<file path="config.mk">
export PLATFORM = asap7
export DESIGN_NAME = power_good_gen
export DESIGN_NICKNAME = d
export VERILOG_FILES = /design/src/rtl/power_good_gen.sv
export SDC_FILE = /design/constraint.sdc
export NUM_CORES = 1
export LEC_CHECK = 0
export ABC_CLOCK_PERIOD_IN_PS = 408
export BUFFER_PORTS_ARGS = -buffer_cell BUFx2_ASAP7_75t_R
export CAP_MARGIN = 30
export CORE_UTILIZATION = 50
export CORNER = TC
export CTS_BUF_LIST = BUFx8_ASAP7_75t_R BUFx16f_ASAP7_75t_R
export DETAILED_ROUTE_END_ITERATION = 7
export GPL_TIMING_DRIVEN = 0
export HOLD_SLACK_MARGIN = 2.0
export PLACE_DENSITY = 0.79
export SLEW_MARGIN = 20
export SYNTH_ARGS = -nofsm -noshare
export SYNTH_HDL_FRONTEND = slang
export SYNTH_SLANG_ARGS = --single-unit
export TNS_END_PERCENT = 100
</file>
<file path="constraint.sdc">
# times in ps, capacitances in fF
create_clock -name clk -period 408 [get_ports clk]
set_clock_uncertainty 10 [all_clocks]
set_input_delay 40.8 -clock clk [delete_from_list [all_inputs] [get_ports clk]]
set_output_delay 40.8 -clock clk [all_outputs]
set_load 2 [all_outputs]
</file>
<file path="src/rtl/power_good_gen.sv">
// power_good_gen: rail supervisor. Drives the regulator enable, synchronizes
// the asynchronous rail comparator, qualifies it with assert/deassert counters
// and retries failed ramps a bounded number of times before latching a fault.
module power_good_gen #(
  parameter int SYNC_STAGES     = 2,
  parameter int ASSERT_CYCLES   = 20,
  parameter int DEASSERT_CYCLES = 3,
  parameter int RAMP_TIMEOUT    = 50,
  parameter int COOLDOWN_CYCLES = 10,
  parameter int MAX_RETRIES     = 3
) (
  input  logic                               clk,
  input  logic                               resetb,
  input  logic                               rail_en_req,
  input  logic                               rail_ok_raw,
  output logic                               rail_on,
  output logic                               power_good,
  output logic                               fault,
  output logic [$clog2(MAX_RETRIES+1)-1:0]   retry_cnt
);

  localparam int RW = $clog2(MAX_RETRIES + 1);
  localparam int GW = $clog2(ASSERT_CYCLES + 1);
  localparam int BW = $clog2(DEASSERT_CYCLES + 1);
  localparam int TW = $clog2(RAMP_TIMEOUT + 1);
  localparam int CW = $clog2(COOLDOWN_CYCLES + 1);

  // "Last" values: the counter holds LIMIT-1 on the cycle whose edge reaches the limit.
  localparam logic [GW-1:0] GOOD_LAST = GW'(ASSERT_CYCLES - 32'sd1);
  localparam logic [BW-1:0] BAD_LAST  = BW'(DEASSERT_CYCLES - 32'sd1);
  localparam logic [TW-1:0] TMO_LAST  = TW'(RAMP_TIMEOUT - 32'sd1);
  localparam logic [CW-1:0] CD_LAST   = CW'(COOLDOWN_CYCLES - 32'sd1);
  localparam logic [RW-1:0] RETRY_MAX = RW'(MAX_RETRIES);

  typedef enum logic [2:0] {
    ST_OFF   = 3'd0,
    ST_RAMP  = 3'd1,
    ST_GOOD  = 3'd2,
    ST_COOL  = 3'd3,
    ST_FAULT = 3'd4
  } state_e;

  state_e                 state_q, state_d;
  logic [SYNC_STAGES-1:0] sync_q;
  logic                   ok_s;
  logic [GW-1:0]          good_cnt_q, good_cnt_d;
  logic [BW-1:0]          bad_cnt_q, bad_cnt_d;
  logic [TW-1:0]          tmo_cnt_q, tmo_cnt_d;
  logic [CW-1:0]          cd_cnt_q, cd_cnt_d;
  logic [RW-1:0]          retry_q, retry_d;
  logic                   retry_inc;
  logic                   rail_on_q, rail_on_d;
  logic                   pg_q, pg_d;
  logic                   fault_q, fault_d;

  assign ok_s = sync_q[SYNC_STAGES-1];

  // Synchronizer chain for the asynchronous comparator output.
  always_ff @(posedge clk or negedge resetb) begin
    if (!resetb) begin
      sync_q <= '0;
    end else begin
      sync_q <= {sync_q[SYNC_STAGES-2:0], rail_ok_raw};
    end
  end

  // Next-state logic; request removal overrides every other transition.
  always_comb begin
    state_d   = state_q;
    retry_inc = 1'b0;
    case (state_q)
      ST_OFF: begin
        if (rail_en_req) state_d = ST_RAMP;
        else             state_d = ST_OFF;
      end
      ST_RAMP: begin
        if (!rail_en_req) begin
          state_d = ST_OFF;
        end else if (ok_s && (good_cnt_q == GOOD_LAST)) begin
          state_d = ST_GOOD;
        end else if (tmo_cnt_q == TMO_LAST) begin
          state_d   = ST_COOL;
          retry_inc = 1'b1;
        end else begin
          state_d = ST_RAMP;
        end
      end
      ST_GOOD: begin
        if (!rail_en_req) begin
          state_d = ST_OFF;
        end else if (!ok_s && (bad_cnt_q == BAD_LAST)) begin
          state_d   = ST_COOL;
          retry_inc = 1'b1;
        end else begin
          state_d = ST_GOOD;
        end
      end
      ST_COOL: begin
        if (!rail_en_req) begin
          state_d = ST_OFF;
        end else if (cd_cnt_q == CD_LAST) begin
          if (retry_q == RETRY_MAX) state_d = ST_FAULT;
          else                      state_d = ST_RAMP;
        end else begin
          state_d = ST_COOL;
        end
      end
      ST_FAULT: begin
        if (!rail_en_req) state_d = ST_OFF;
        else              state_d = ST_FAULT;
      end
      default: begin
        state_d = ST_OFF;
      end
    endcase
  end

  // Qualification counters: cleared on every state entry, advanced only while staying.
  always_comb begin
    good_cnt_d = '0;
    bad_cnt_d  = '0;
    tmo_cnt_d  = '0;
    cd_cnt_d   = '0;
    if (state_d == state_q) begin
      case (state_q)
        ST_RAMP: begin
          tmo_cnt_d = tmo_cnt_q + TW'(1'b1);
          if (ok_s) good_cnt_d = good_cnt_q + GW'(1'b1);
          else      good_cnt_d = '0;
        end
        ST_GOOD: begin
          if (!ok_s) bad_cnt_d = bad_cnt_q + BW'(1'b1);
          else       bad_cnt_d = '0;
        end
        ST_COOL: begin
          cd_cnt_d = cd_cnt_q + CW'(1'b1);
        end
        default: begin
          good_cnt_d = '0;
          bad_cnt_d  = '0;
          tmo_cnt_d  = '0;
          cd_cnt_d   = '0;
        end
      endcase
    end else begin
      good_cnt_d = '0;
      bad_cnt_d  = '0;
      tmo_cnt_d  = '0;
      cd_cnt_d   = '0;
    end
  end

  // Retry counter: cleared in OFF, saturating increment on each failed attempt.
  always_comb begin
    if (state_d == ST_OFF) begin
      retry_d = '0;
    end else if (retry_inc && (retry_q != RETRY_MAX)) begin
      retry_d = retry_q + RW'(1'b1);
    end else begin
      retry_d = retry_q;
    end
  end

  // Output decode from the next state so the flops change on the transition edge.
  always_comb begin
    rail_on_d = (state_d == ST_RAMP) || (state_d == ST_GOOD);
    pg_d      = (state_d == ST_GOOD);
    fault_d   = (state_d == ST_FAULT);
  end

  // State, counter and output registers.
  always_ff @(posedge clk or negedge resetb) begin
    if (!resetb) begin
      state_q    <= ST_OFF;
      good_cnt_q <= '0;
      bad_cnt_q  <= '0;
      tmo_cnt_q  <= '0;
      cd_cnt_q   <= '0;
      retry_q    <= '0;
      rail_on_q  <= 1'b0;
      pg_q       <= 1'b0;
      fault_q    <= 1'b0;
    end else begin
      state_q    <= state_d;
      good_cnt_q <= good_cnt_d;
      bad_cnt_q  <= bad_cnt_d;
      tmo_cnt_q  <= tmo_cnt_d;
      cd_cnt_q   <= cd_cnt_d;
      retry_q    <= retry_d;
      rail_on_q  <= rail_on_d;
      pg_q       <= pg_d;
      fault_q    <= fault_d;
    end
  end

  assign rail_on    = rail_on_q;
  assign power_good = pg_q;
  assign fault      = fault_q;
  assign retry_cnt  = retry_q;

endmodule

</file>
# [Yosys cells after proc, flatten, opt, wreduce, memory -nomap -nowiden]
# Index checks and enable logic that the tools add are counted.
[totals] register_bits=27 input_bits=4 out_inout_bits=5 elab_cells=66
[classes] n_addsub=5 eq_ne=14 n_mux=29 reduce_logical=8
[op_table] op="2-bit two-way mux" count=9
[op_table] op="5-bit two-way mux" count=3
[op_table] op="3-bit case mux with 5 select lines" count=1
[op_table] op="3-bit two-way mux" count=4
[op_table] op="6-bit two-way mux" count=2
[op_table] op="3-bit by 2-bit == test with 1-bit output (second input constant)" count=3
[op_table] op="4-bit two-way mux" count=2
[op_table] op="1-bit two-way mux" count=7
[op_table] op="6-bit by 1-bit adder with 6-bit output (second input constant)" count=1
[op_table] op="3-bit by 1-bit == test with 1-bit output (second input constant)" count=2
[op_table] op="3-bit == test (second input constant)" count=2
[op_table] op="6-bit == test (second input constant)" count=1
[op_table] op="3-bit zero test" count=2
[op_table] op="5-bit by 1-bit adder with 5-bit output (second input constant)" count=1
[op_table] op="5-bit == test (second input constant)" count=1
[op_table] op="2-bit by 1-bit adder with 2-bit output (second input constant)" count=2
[op_table] op="4-bit by 1-bit adder with 4-bit output (second input constant)" count=1
[op_table] op="2-bit == test (second input constant)" count=2
[op_table] op="4-bit == test (second input constant)" count=1
[op_table] op="3-bit == test" count=1
[op_table] op="1-bit logical AND" count=3
[op_table] op="2-bit inequality test (second input constant)" count=1
[op_table] op="1-bit case mux with 2 select lines" count=1
[op_table] op="2-bit nonzero test" count=1
[op_table] op="other kinds (2)" count=2

# [Depth between registers and ports, before layout]
# Gate-level depths: netlist (run 1).
[depth] depth_word=8 mapped_depth=7

# [Worst setup path before layout (run 1)]
# OpenSTA, ideal clock, no wires.
[synth_timing] path_type="reg2reg" start="reg state_q[0]" end="reg good_cnt_q[2]" t_arrival_ps=238.2 required_ps=376.2 setup_slack_ps=138.0 stages_incl_launch_ff=8 path_buffers=2 synth_period_minus_slack_ps=270.0 cell_sequence="DFFASRHQNx1 BUFx6f INVx1 AND3x1 AO32x1 AO31x2 BUFx6f AND4x2"
[synth_between] elab_chain_len=4 word_cells_on_any_way=9 cone_classes="eq/ne (5); mux (3); reduce/logical (1)"
[synth_lines] element="from (decl)" line="43" text="state_e state_q, state_d;"
[synth_lines] element="from (signal assigned)" line="184" text="state_q <= state_d;"
[synth_lines] element="3-bit == test (tied with other cells)" line="71" text="case (state_q)"
[synth_lines] element="3-bit case mux with 5 select lines" line="71"
[synth_lines] element="3-bit == test" line="124" text="if (state_d == state_q) begin"
[synth_lines] element="5-bit two-way mux (*)" line="124"
[synth_lines] element="net good_cnt_d[2]" line="46" text="logic [GW-1:0] good_cnt_q, good_cnt_d;"
[synth_lines] element="to (signal assigned)" line="185" text="good_cnt_q <= good_cnt_d;"
[synth_lines] element="to (decl)" line="46"
# The timed path passes the listed nets; every way through them passes the cells marked *.
# A chain may end at the register's enable or synchronous reset.

# [Worst setup path after layout (run 1)]
[layout_timing] start="reg state_q[1]" end="reg good_cnt_q[2]"
# Same word-level chain as after synthesis.

==> reports/results.ini, run 1 <==
[status]
status=complete, no violations

[floorplanning]
die_h_um=8.315
start_util=0.5127
io_pins=9
core_sq_um=38.90
die-area_sq_um=69.14
die_w_um=8.315
rows=23

[yosys]
yosysWarnings=1
yosysTopAreaCell=DFFASRHQNx1
synth_top_area_share=0.4942
ys_ff_latch=26
ys_seq_area_frac=0.4942
synth_area_per_cell_sq_um=0.1570
ys_top_cells_by_area=DFFASRHQNx1 (49%), AND3x1 (6.1%), XOR2x2 (5.6%)
netlist_area_sq_um=19.95
syn-instance-count=127
synth_cell_types=31

[layout]
finalNonFillerCells=211
fin_nets=171
nFillCells=199
diodes=0
drive_above_1_share=0.3333
layout_common_cells=DFFASRHQNx1 (26), TIEHIx1 (26), AND3x1 (14), INVx1 (13), BUFx2 (10)
area_growth_pct=18.50

[detailed_routing]
drt_iter0_markers=27
vias=1250
avgViaCountPerCell=5.924
wl_per_cell_um=1.441
ant_nets=0
drc=0
drtPass1Iterations=2
finalWirelength_um=304

[worst_setup_path]
path_cells=INVx1 > AND2x2 > AND3x1 > AO31x2 > BUFx6f > AND4x2
start_kind=flop
cp.required_ps=426
path_max_fanout=10
cp_num_buf_inv=2
cp.arrival_ps=308
cp_top_family=simple AND/OR/NAND/NOR gates
path_class=reg -> reg
critical-path-slowest-cell=DFFASRHQNx1
end_kind=flop
slowest_delay_ps=79

[clock_tree]
cts_resized=0
cts_root_buf=BUFx8
cts_tree=done
path_clk_slew_ps=17
clock_path_buffers=2
numCtsBuffers=3
clk-insertion-delay-late_ps=46
ctsHtreeMaxLevel=1
cts_setup_buffers=0
cts.sinks=26

[place]
dp.cells=206
place.gp.congestion=0.4891
port_buffers=8
place_hpwl_um=231.5

[timing]
max_freq_mhz=3450
final.min_clock_period_ps=289.8
setup_viol=0
grt_setup_unrepaired=no
finalHoldViolations=0
worstMarginPinSlew_ps=112.2
slew_violations=0
slew_headroom=0.6494
fin_crit_sh=0.7104
fin_setup_tns_ps=0

[grt]
grt_pass1_vias=1187
track_usage=0.06079
grt_start_max_net_pins=27
grt_overflow=0
grt_pass1_wl_um=531

[power_and_ir_drop]
ir_drop_uv=1919
p_per_area_nw_per_um2=4320
p_leak_uw=0.01668

[flow_run]
drv_cap=0

[hold_path]
min_path_type=in -> async

-- timing repair --
action | in CTS | in global routing
hold buffers | 1 | 1
hold endpoints to repair | 1 | 1
endpoints found under the setup margin | 0 | 0
-- per-layer routing --
layer | routed length [um] | GRT usage | vias to the layer above | part of all wire
M2 | 117 | 0.1399 | 712 | 0.38
M3 | 159 | 0.1241 | 44 | 0.52
M5 | 5 | 0.01730 | 0 | 0.016
M1 | - | - | 488 | -
M7 | 0 | 0 | - | 0
M6 | 0 | 0 | 0 | 0
M4 | 22 | 0.01524 | 6 | 0.072
-- where the power goes --
| group | internal [uW] | switching, uW |
|---|---|---|
| clock | 25.2 | 21.7 |
| combinational | 3.21 | 6.64 |
| sequential | 44.6 | 0.782 |
| total | 73.0 | 29.1 |
-- Yosys cell counts --
cell type and instances:
OR2x2 4, AOI221x1 1, OR5x2 3, INVx3 1, OR4x1 1, TIEHIx1 1, AND4x1 2, AO21x1 2
AND3x1 14, OA21x2 1, AND4x2 5, AND2x2 8, OAI21x1 5, INVx1 13, BUFx6f 2, OA211x2 1
BUFx3 1, OR3x1 5, NOR2x1 4, AO32x1 2, DFFASRHQNx1 26, NAND3x1 1, AO31x2 1, AND3x2 4
XOR2x2 7, AOI21x1 1, XNOR2x2 1, NAND2x1 7, OR2x4 1, OR4x2 1, OA31x2 1
-- layout make-up --
class	count	area [sq um]	share of cell area
Multi-Input combinational cell	83	9.025	0.3819
Sequential cell	26	9.856	0.4170
Tie cell	26	1.137	0.04812
Tap cell	46	1.341	0.05676
Timing Repair Buffer	10	0.7290	0.03085
Inverter	14	0.6415	0.02714
Clock buffer	3	0.5249	0.02221
Buffer	3	0.3791	0.01604
-- per-stage QoR --
| step | power [uW] | worst slack, ps | util | hold slack [ps] | area, sq um |
|---|---|---|---|---|---|
| floorplan | 53.16 | 138.0 | - | 9.637 | 21.04 |
| global placement | 55.85 | 123.3 | 0.5903 | 36.25 | 22.96 |
| detailed placement | 55.96 | 118.5 | 0.5903 | 36.41 | 22.96 |
| CTS | 102.4 | 118.9 | 0.6057 | 2.139 | 23.56 |
| global route | 105.3 | 110.6 | 0.6076 | 2.692 | 23.63 |
| finish | 102.1 | 118.2 | 0.6076 | 0.6481 | 23.63 |
-- logic make-up after synthesis --
| group | Yosys count | share of synthesized area |
|---|---|---|
| buffers and inverters | 17 | 0.05117 |
| DFF | 26 | 0.4942 |
| and+or+nand+nor | 60 | 0.2887 |
| xor gates and xnor gates | 8 | 0.06433 |
| other | 1 | 0.002193 |
| AOI/OAI and AO/OA | 15 | 0.09942 |
-- path summary, 6_finish.rpt --
kind / endpoint / slack, ps / startpoint / cells after the start
hold reg to reg: sync_q[1] / 37 / sync_q[0] / 1
min in group clk: retry_cnt[1] / 9 / rail_en_req / 3
setup reg to reg: good_cnt_q[2] / 118 / state_q[1] / 6
setup / recovery: good_cnt_q[2] / 118 / state_q[1] / 6
hold / removal: retry_cnt[1] / 0.6 / resetb / 1
max in group asynchronous: tmo_cnt_q[1] / 363 / resetb / 1
-- sequential cells by signal, summed over array words and instances, names as in the netlist --
| register | cells |
|---|---|
| cd_cnt_q | 4 |
| bad_cnt_q | 2 |
| good_cnt_q | 5 |
| power_good | 1 |
| fault | 1 |
| state_q | 2 |
| tmo_cnt_q | 6 |
| retry_cnt | 2 |
| sync_q | 2 |
| rail_on | 1 |
-- worst reg2reg max path, stage delays in order (launching register included) --
cell         delay [ps]
DFFASRHQNx1          79
INVx1                29
AND2x2               33
AND3x1               30
AO31x2               33
BUFx6f               25
AND4x2               33
(Power assumes the default switching activity.)
==> run 2: changes to the inputs <==
- ABC_CLOCK_PERIOD_IN_PS: 408 -> 240
- PLACE_DENSITY: 0.79 -> 0.81
- clock period: 408 -> 240 ps (I/O delays scaled with it)
==> reports/results.ini, run 2 (synthesized netlist as in run 1, its figures left out) <==
[layout]
final_cell_area_sq_um=26.23
layout_common_cells=DFFASRHQNx1 (26), TIEHIx1 (26), BUFx3 (19), BUFx2 (16), AND3x1 (14)
largest_reg_flops=6
area_growth_pct=31.51
seq_area_sq_um=9.856
fin_util=0.6743
diodes=0
top_regs=tmo_cnt_q x6, good_cnt_q x5, cd_cnt_q x4
drive_above_1_share=0.4427
fin_nets=198
nFillCells=199
top_register=tmo_cnt_q
multi_input_area_sq_um=9.098

[timing]
fin_crit_sh=1.139
max_freq_mhz=3657
slew_violations=0
worstMarginPinSlew_ps=97.98
setup_viol=20
slew_headroom=0.6938
final.min_clock_period_ps=273.4
grt_setup_unrepaired=yes
finalWorstSetupSlack_ps=-33.43
finalHoldViolations=0

[power_and_ir_drop]
ir_drop_uv=2862
p_per_area_nw_per_um2=6832
p_leak_uw=0.02147

[detailed_routing]
wl_per_cell_um=1.471
finalWirelength_um=350
drc=0
avgViaCountPerCell=5.916
vias=1408
drt_iter0_markers=10
drtPass1Iterations=3
ant_nets=0

[floorplanning]
io_pins=9
rows=23
die-area_sq_um=69.14
start_util=0.5127
die_h_um=8.315
die_w_um=8.315
core_sq_um=38.90

[grt]
grt_pass1_vias=1348
busiest_layer=M3
track_usage=0.06777
use_m4=0.01768
use_m2=0.1437
grt_overflow=0
grt_pass1_wl_um=596
m3_usage=0.1467
grt_start_max_net_pins=24

[place]
port_buffers=8
placed_area_sq_um=23.01
place.gp.congestion=0.4914
place_hpwl_um=231.8

[clock_tree]
clock_path_buffers=2
ctsHtreeMaxLevel=1
path_clk_slew_ps=17
cts.sinks=26
cts_root_buf=BUFx8
clk-insertion-delay-late_ps=46
cts_tree=done
numCtsBuffers=3

[status]
status=finished, violations left
violations=setup timing

[worst_setup_path]
end_kind=flop
cp.arrival_ps=305
start_kind=flop
cp.required_ps=271
reg2reg_slack_ps=-33
path_class=reg -> reg
path_max_fanout=5

[hold_path]
min_path_type=in -> async

[flow_run]
drv_cap=0

[run 2: cell type report]
cell class                 instances  area share
tap                               46     0.05114
clock buffer                       3     0.02001
inverter                          14     0.02724
tie                               26     0.04336
sequential                        26      0.3758
timing repair buffer              37      0.1190
buffer                             3     0.01668
multi-input combinational         83      0.3469
[run 2: per-layer routing]
metal / routed length (um) / part of all wire / vias to the layer above
M1: - / - / 542
M2: 131 / 0.37 / 803
M3: 188 / 0.54 / 56
M4: 24 / 0.069 / 7
M5: 5 / 0.014 / 0
M6: 0 / 0 / 0
M7: 0 / 0 / -
[run 2: metrics by stage]
step                      worst slack [ps]  TNS [ps]  std cells  total power (uW)  hold slack, ps
after global routing                -39.10    -625.2        238             185.4           6.625
after global placement              -40.11    -554.9        206             95.01           19.47
after CTS                           -35.66    -541.1        232             179.5           2.373
after floorplan                     -27.40    -346.8        152             90.44          -7.163
after detailed placement            -42.36    -586.6        206             95.34           19.52
final                               -33.43    -529.2        238             179.2           6.720
[run 2: final timing paths]
path                              from  cells after the start             to
max in group asynchronous       resetb                      5   tmo_cnt_q[1]
min in group clk           rail_en_req                      4   retry_cnt[1]
max                          sync_q[1]                      6   tmo_cnt_q[0]
min                             resetb                      4  good_cnt_q[2]
max reg2reg                  sync_q[1]                      6   tmo_cnt_q[0]
min reg2reg                  sync_q[0]                      1      sync_q[1]
[run 2: timing repair]
item / CTS / global route
pin swaps: 10 / 5
setup endpoints to repair: 19 / 20
gates cloned: 1 / 0
setup buffers: 15 / 5
hold buffers: 7 / 1
endpoints found under the hold margin: 30 / 1
gates resized for setup: 4 / 3
[run 2: where the power goes]
part	internal [uW]	switching [uW]	leakage [uW]	total [uW]
Clock	42.8	36.8	0.000716	79.7
Sequential	75.8	1.07	0.00381	76.8
Combinational	9.52	13.1	0.0169	22.7
[run 2: critical path: stages, from the launching register on]
cell and delay, ps:
DFFASRHQNx1 71, OR4x1 49, OR3x1 36, AO32x1 34
AO31x2 29, BUFx6f 22, AND3x2 17
==> run 3: changes to the inputs <==
- ABC_AREA: default -> 1
==> reports/results.ini, run 3 <==
[floorplanning]
die-area_sq_um=82.81
die_w_um=9.100
core_sq_um=49.66
io_pins=9
start_util=0.5076
die_h_um=9.100
rows=26

[yosys]
synth_cell_types=27
async_reset_ff_frac=1.000
ys_seq_area_frac=0.3910
synth_fa_ha_area_frac=0
yosysTopAreaCell=DFFASRHQNx1
synth_area_per_cell_sq_um=0.1519
synth_ff_type=DFFASRHQNx1
yosysWarnings=1
synth-simple-area-share=0.4054
synth_common_cells=DFFASRHQNx1 (26), INVx1 (23), NAND2x1 (16), NOR2x1 (16), AND2x2 (12)
synth.most_common_cell=DFFASRHQNx1
synth-xor-area-share=0.03181
netlist_area_sq_um=25.21
synth_top_area_share=0.3910
synth_comb_area_leader=simple AND/OR/NAND/NOR gates
ys_ff_latch=26
syn-instance-count=166
ys_top_cells_by_area=DFFASRHQNx1 (39%), NOR3x2 (12%), NAND2x1 (5.6%)
synth_compound_area_frac=0.08560

[timing]
finalWorstSetupSlack_ps=-45.13
fin_crit_sh=1.188
slew_violations=0
worstMarginPinSlew_ps=67.33
final.min_clock_period_ps=285.1
setup_viol=15
max_freq_mhz=3507
finalHoldViolations=0
slew_headroom=0.7896
fin_setup_tns_ps=-561.8
grt_setup_unrepaired=yes

[layout]
drive_above_1_share=0.3826
layout_common_cells=DFFASRHQNx1 (26), TIEHIx1 (26), INVx1 (23), NOR2x1 (16), NAND2x1 (15)
area_growth_pct=26.60
fin_util=0.6427
largest_reg_flops=6
finalNonFillerCells=282
final_cell_area_sq_um=31.92
fin_nets=236
top_register=tmo_cnt_q
diodes=0
nFillCells=224
top_regs=tmo_cnt_q x6, good_cnt_q x5, cd_cnt_q x4

[worst_setup_path]
start_kind=flop
cp.arrival_ps=304
path_class=reg -> reg
cp.required_ps=258
path_max_fanout=10
end_kind=flop

[status]
violations=setup timing
status=finished, violations left

[clock_tree]
clock_path_buffers=2
ctsHtreeMaxLevel=1
numCtsBuffers=3
cts_tree=done
cts_root_buf=BUFx8
cts.sinks=26
path_clk_slew_ps=17
clk-insertion-delay-late_ps=46

[grt]
grt_pass1_vias=1501
grt_pass1_wl_um=658
grt_start_max_net_pins=16
track_usage=0.06463
grt_overflow=0

[detailed_routing]
wl_m4_um=21
route.m3.wl_um=203
wl_per_cell_um=1.358
drt_iter0_markers=14
avgViaCountPerCell=5.543
drc=0
ant_nets=0
vias=1563
m2Wirelength_um=148
finalWirelength_um=383
highest_layer=M5
drtPass1Iterations=2

[power_and_ir_drop]
ir_drop_uv=2792
p_leak_uw=0.02542
total_power_uw=199.3
p_per_area_nw_per_um2=6245

[hold_path]
min_path_type=in -> reg

[place]
place.gp.congestion=0.5063
dp.cells=251
port_buffers=8
placed_area_sq_um=28.40
place_hpwl_um=263.6

[flow_run]
drv_cap=0

## run 3: cell count changes after synthesis, moves of 4 or more
cell	before	now
OR3x1	5	10
NAND2x1	7	16
NOR2x1	4	16
AND3x2	4	0
AOI21x1	1	6
NOR3x1	0	4
AND2x2	8	12
AND3x1	14	3
AND4x2	5	0
NOR3x2	0	10
XOR2x2	7	2
INVx1	13	23
OR2x2	4	0
## run 3: worst paths after layout
kind	from	endpoint	slack [ps]	cells after the start
min	rail_ok_raw	sync_q[0]	3	3
max in group asynchronous	resetb	retry_cnt[0]	134	5
max reg2reg	state_q[0]	tmo_cnt_q[4]	-45	7
min reg2reg	sync_q[0]	sync_q[1]	38	1
min in group asynchronous	resetb	sync_q[0]	15	4
max	state_q[0]	tmo_cnt_q[4]	-45	7
## run 3: repair_timing
item | in CTS | in global routing
resized for setup | 6 | 3
endpoints found under the setup margin | 16 | 17
pin swaps | 13 | 6
gates cloned | 1 | 0
setup buffers | 18 | 4
hold buffers | 6 | 0
hold endpoints to repair | 27 | 0
## run 3: worst max-delay path, stage by stage (launching register included)
cell	delay (ps)
DFFASRHQNx1	79
AND2x2	34
OAI21x1	25
BUFx6f	25
AOI21x1	12
XOR2x2	36
BUFx12f	28
NOR3x2	15
## run 3: cell families (layout without fill, tap and decap cells)
kind of cell | count (synthesis) | count (layout)
and+or+nand+nor | 82 | 82
buffers and inverters | 32 | 71
DFF | 26 | 26
AOI/OAI and AO/OA | 20 | 20
xor gates and xnor gates | 5 | 5
other | 1 | 26
## run 3: metal layers
layer / vias up / global-route usage
M3: 55 / 0.1385
M5: 0 / 0.01933
M7: - / 0
M6: 0 / 0
M4: 9 / 0.009764
M1: 609 / -
M2: 890 / 0.1445
## run 3: per-stage QoR
step	hold slack, ps	setup WS (ps)
floorplan	-7.163	-65.92
global placement	19.60	-82.49
detailed placement	20.10	-84.22
CTS	2.751	-42.89
global route	2.113	-52.07
finish	2.604	-45.13
## run 3: where the power goes
part / internal [uW] / leakage (uW) / switching [uW]
logic: 16.3 / 0.0209 / 22.8
clock network: 42.9 / 0.000716 / 37.4
registers: 77.4 / 0.00383 / 2.47
total: 137 / 0.0254 / 62.7
## run 3: area by class of cell
type | instances | area [sq um] | share of cell area
inverter | 29 | 1.458 | 0.04568
tap | 52 | 1.516 | 0.04751
tie | 26 | 1.137 | 0.03563
sequential | 26 | 9.856 | 0.3088
clock buffer | 3 | 0.5249 | 0.01645
timing repair buffer | 36 | 3.412 | 0.1069
buffer | 3 | 0.6415 | 0.02010
multi-input combinational | 107 | 13.37 | 0.4189
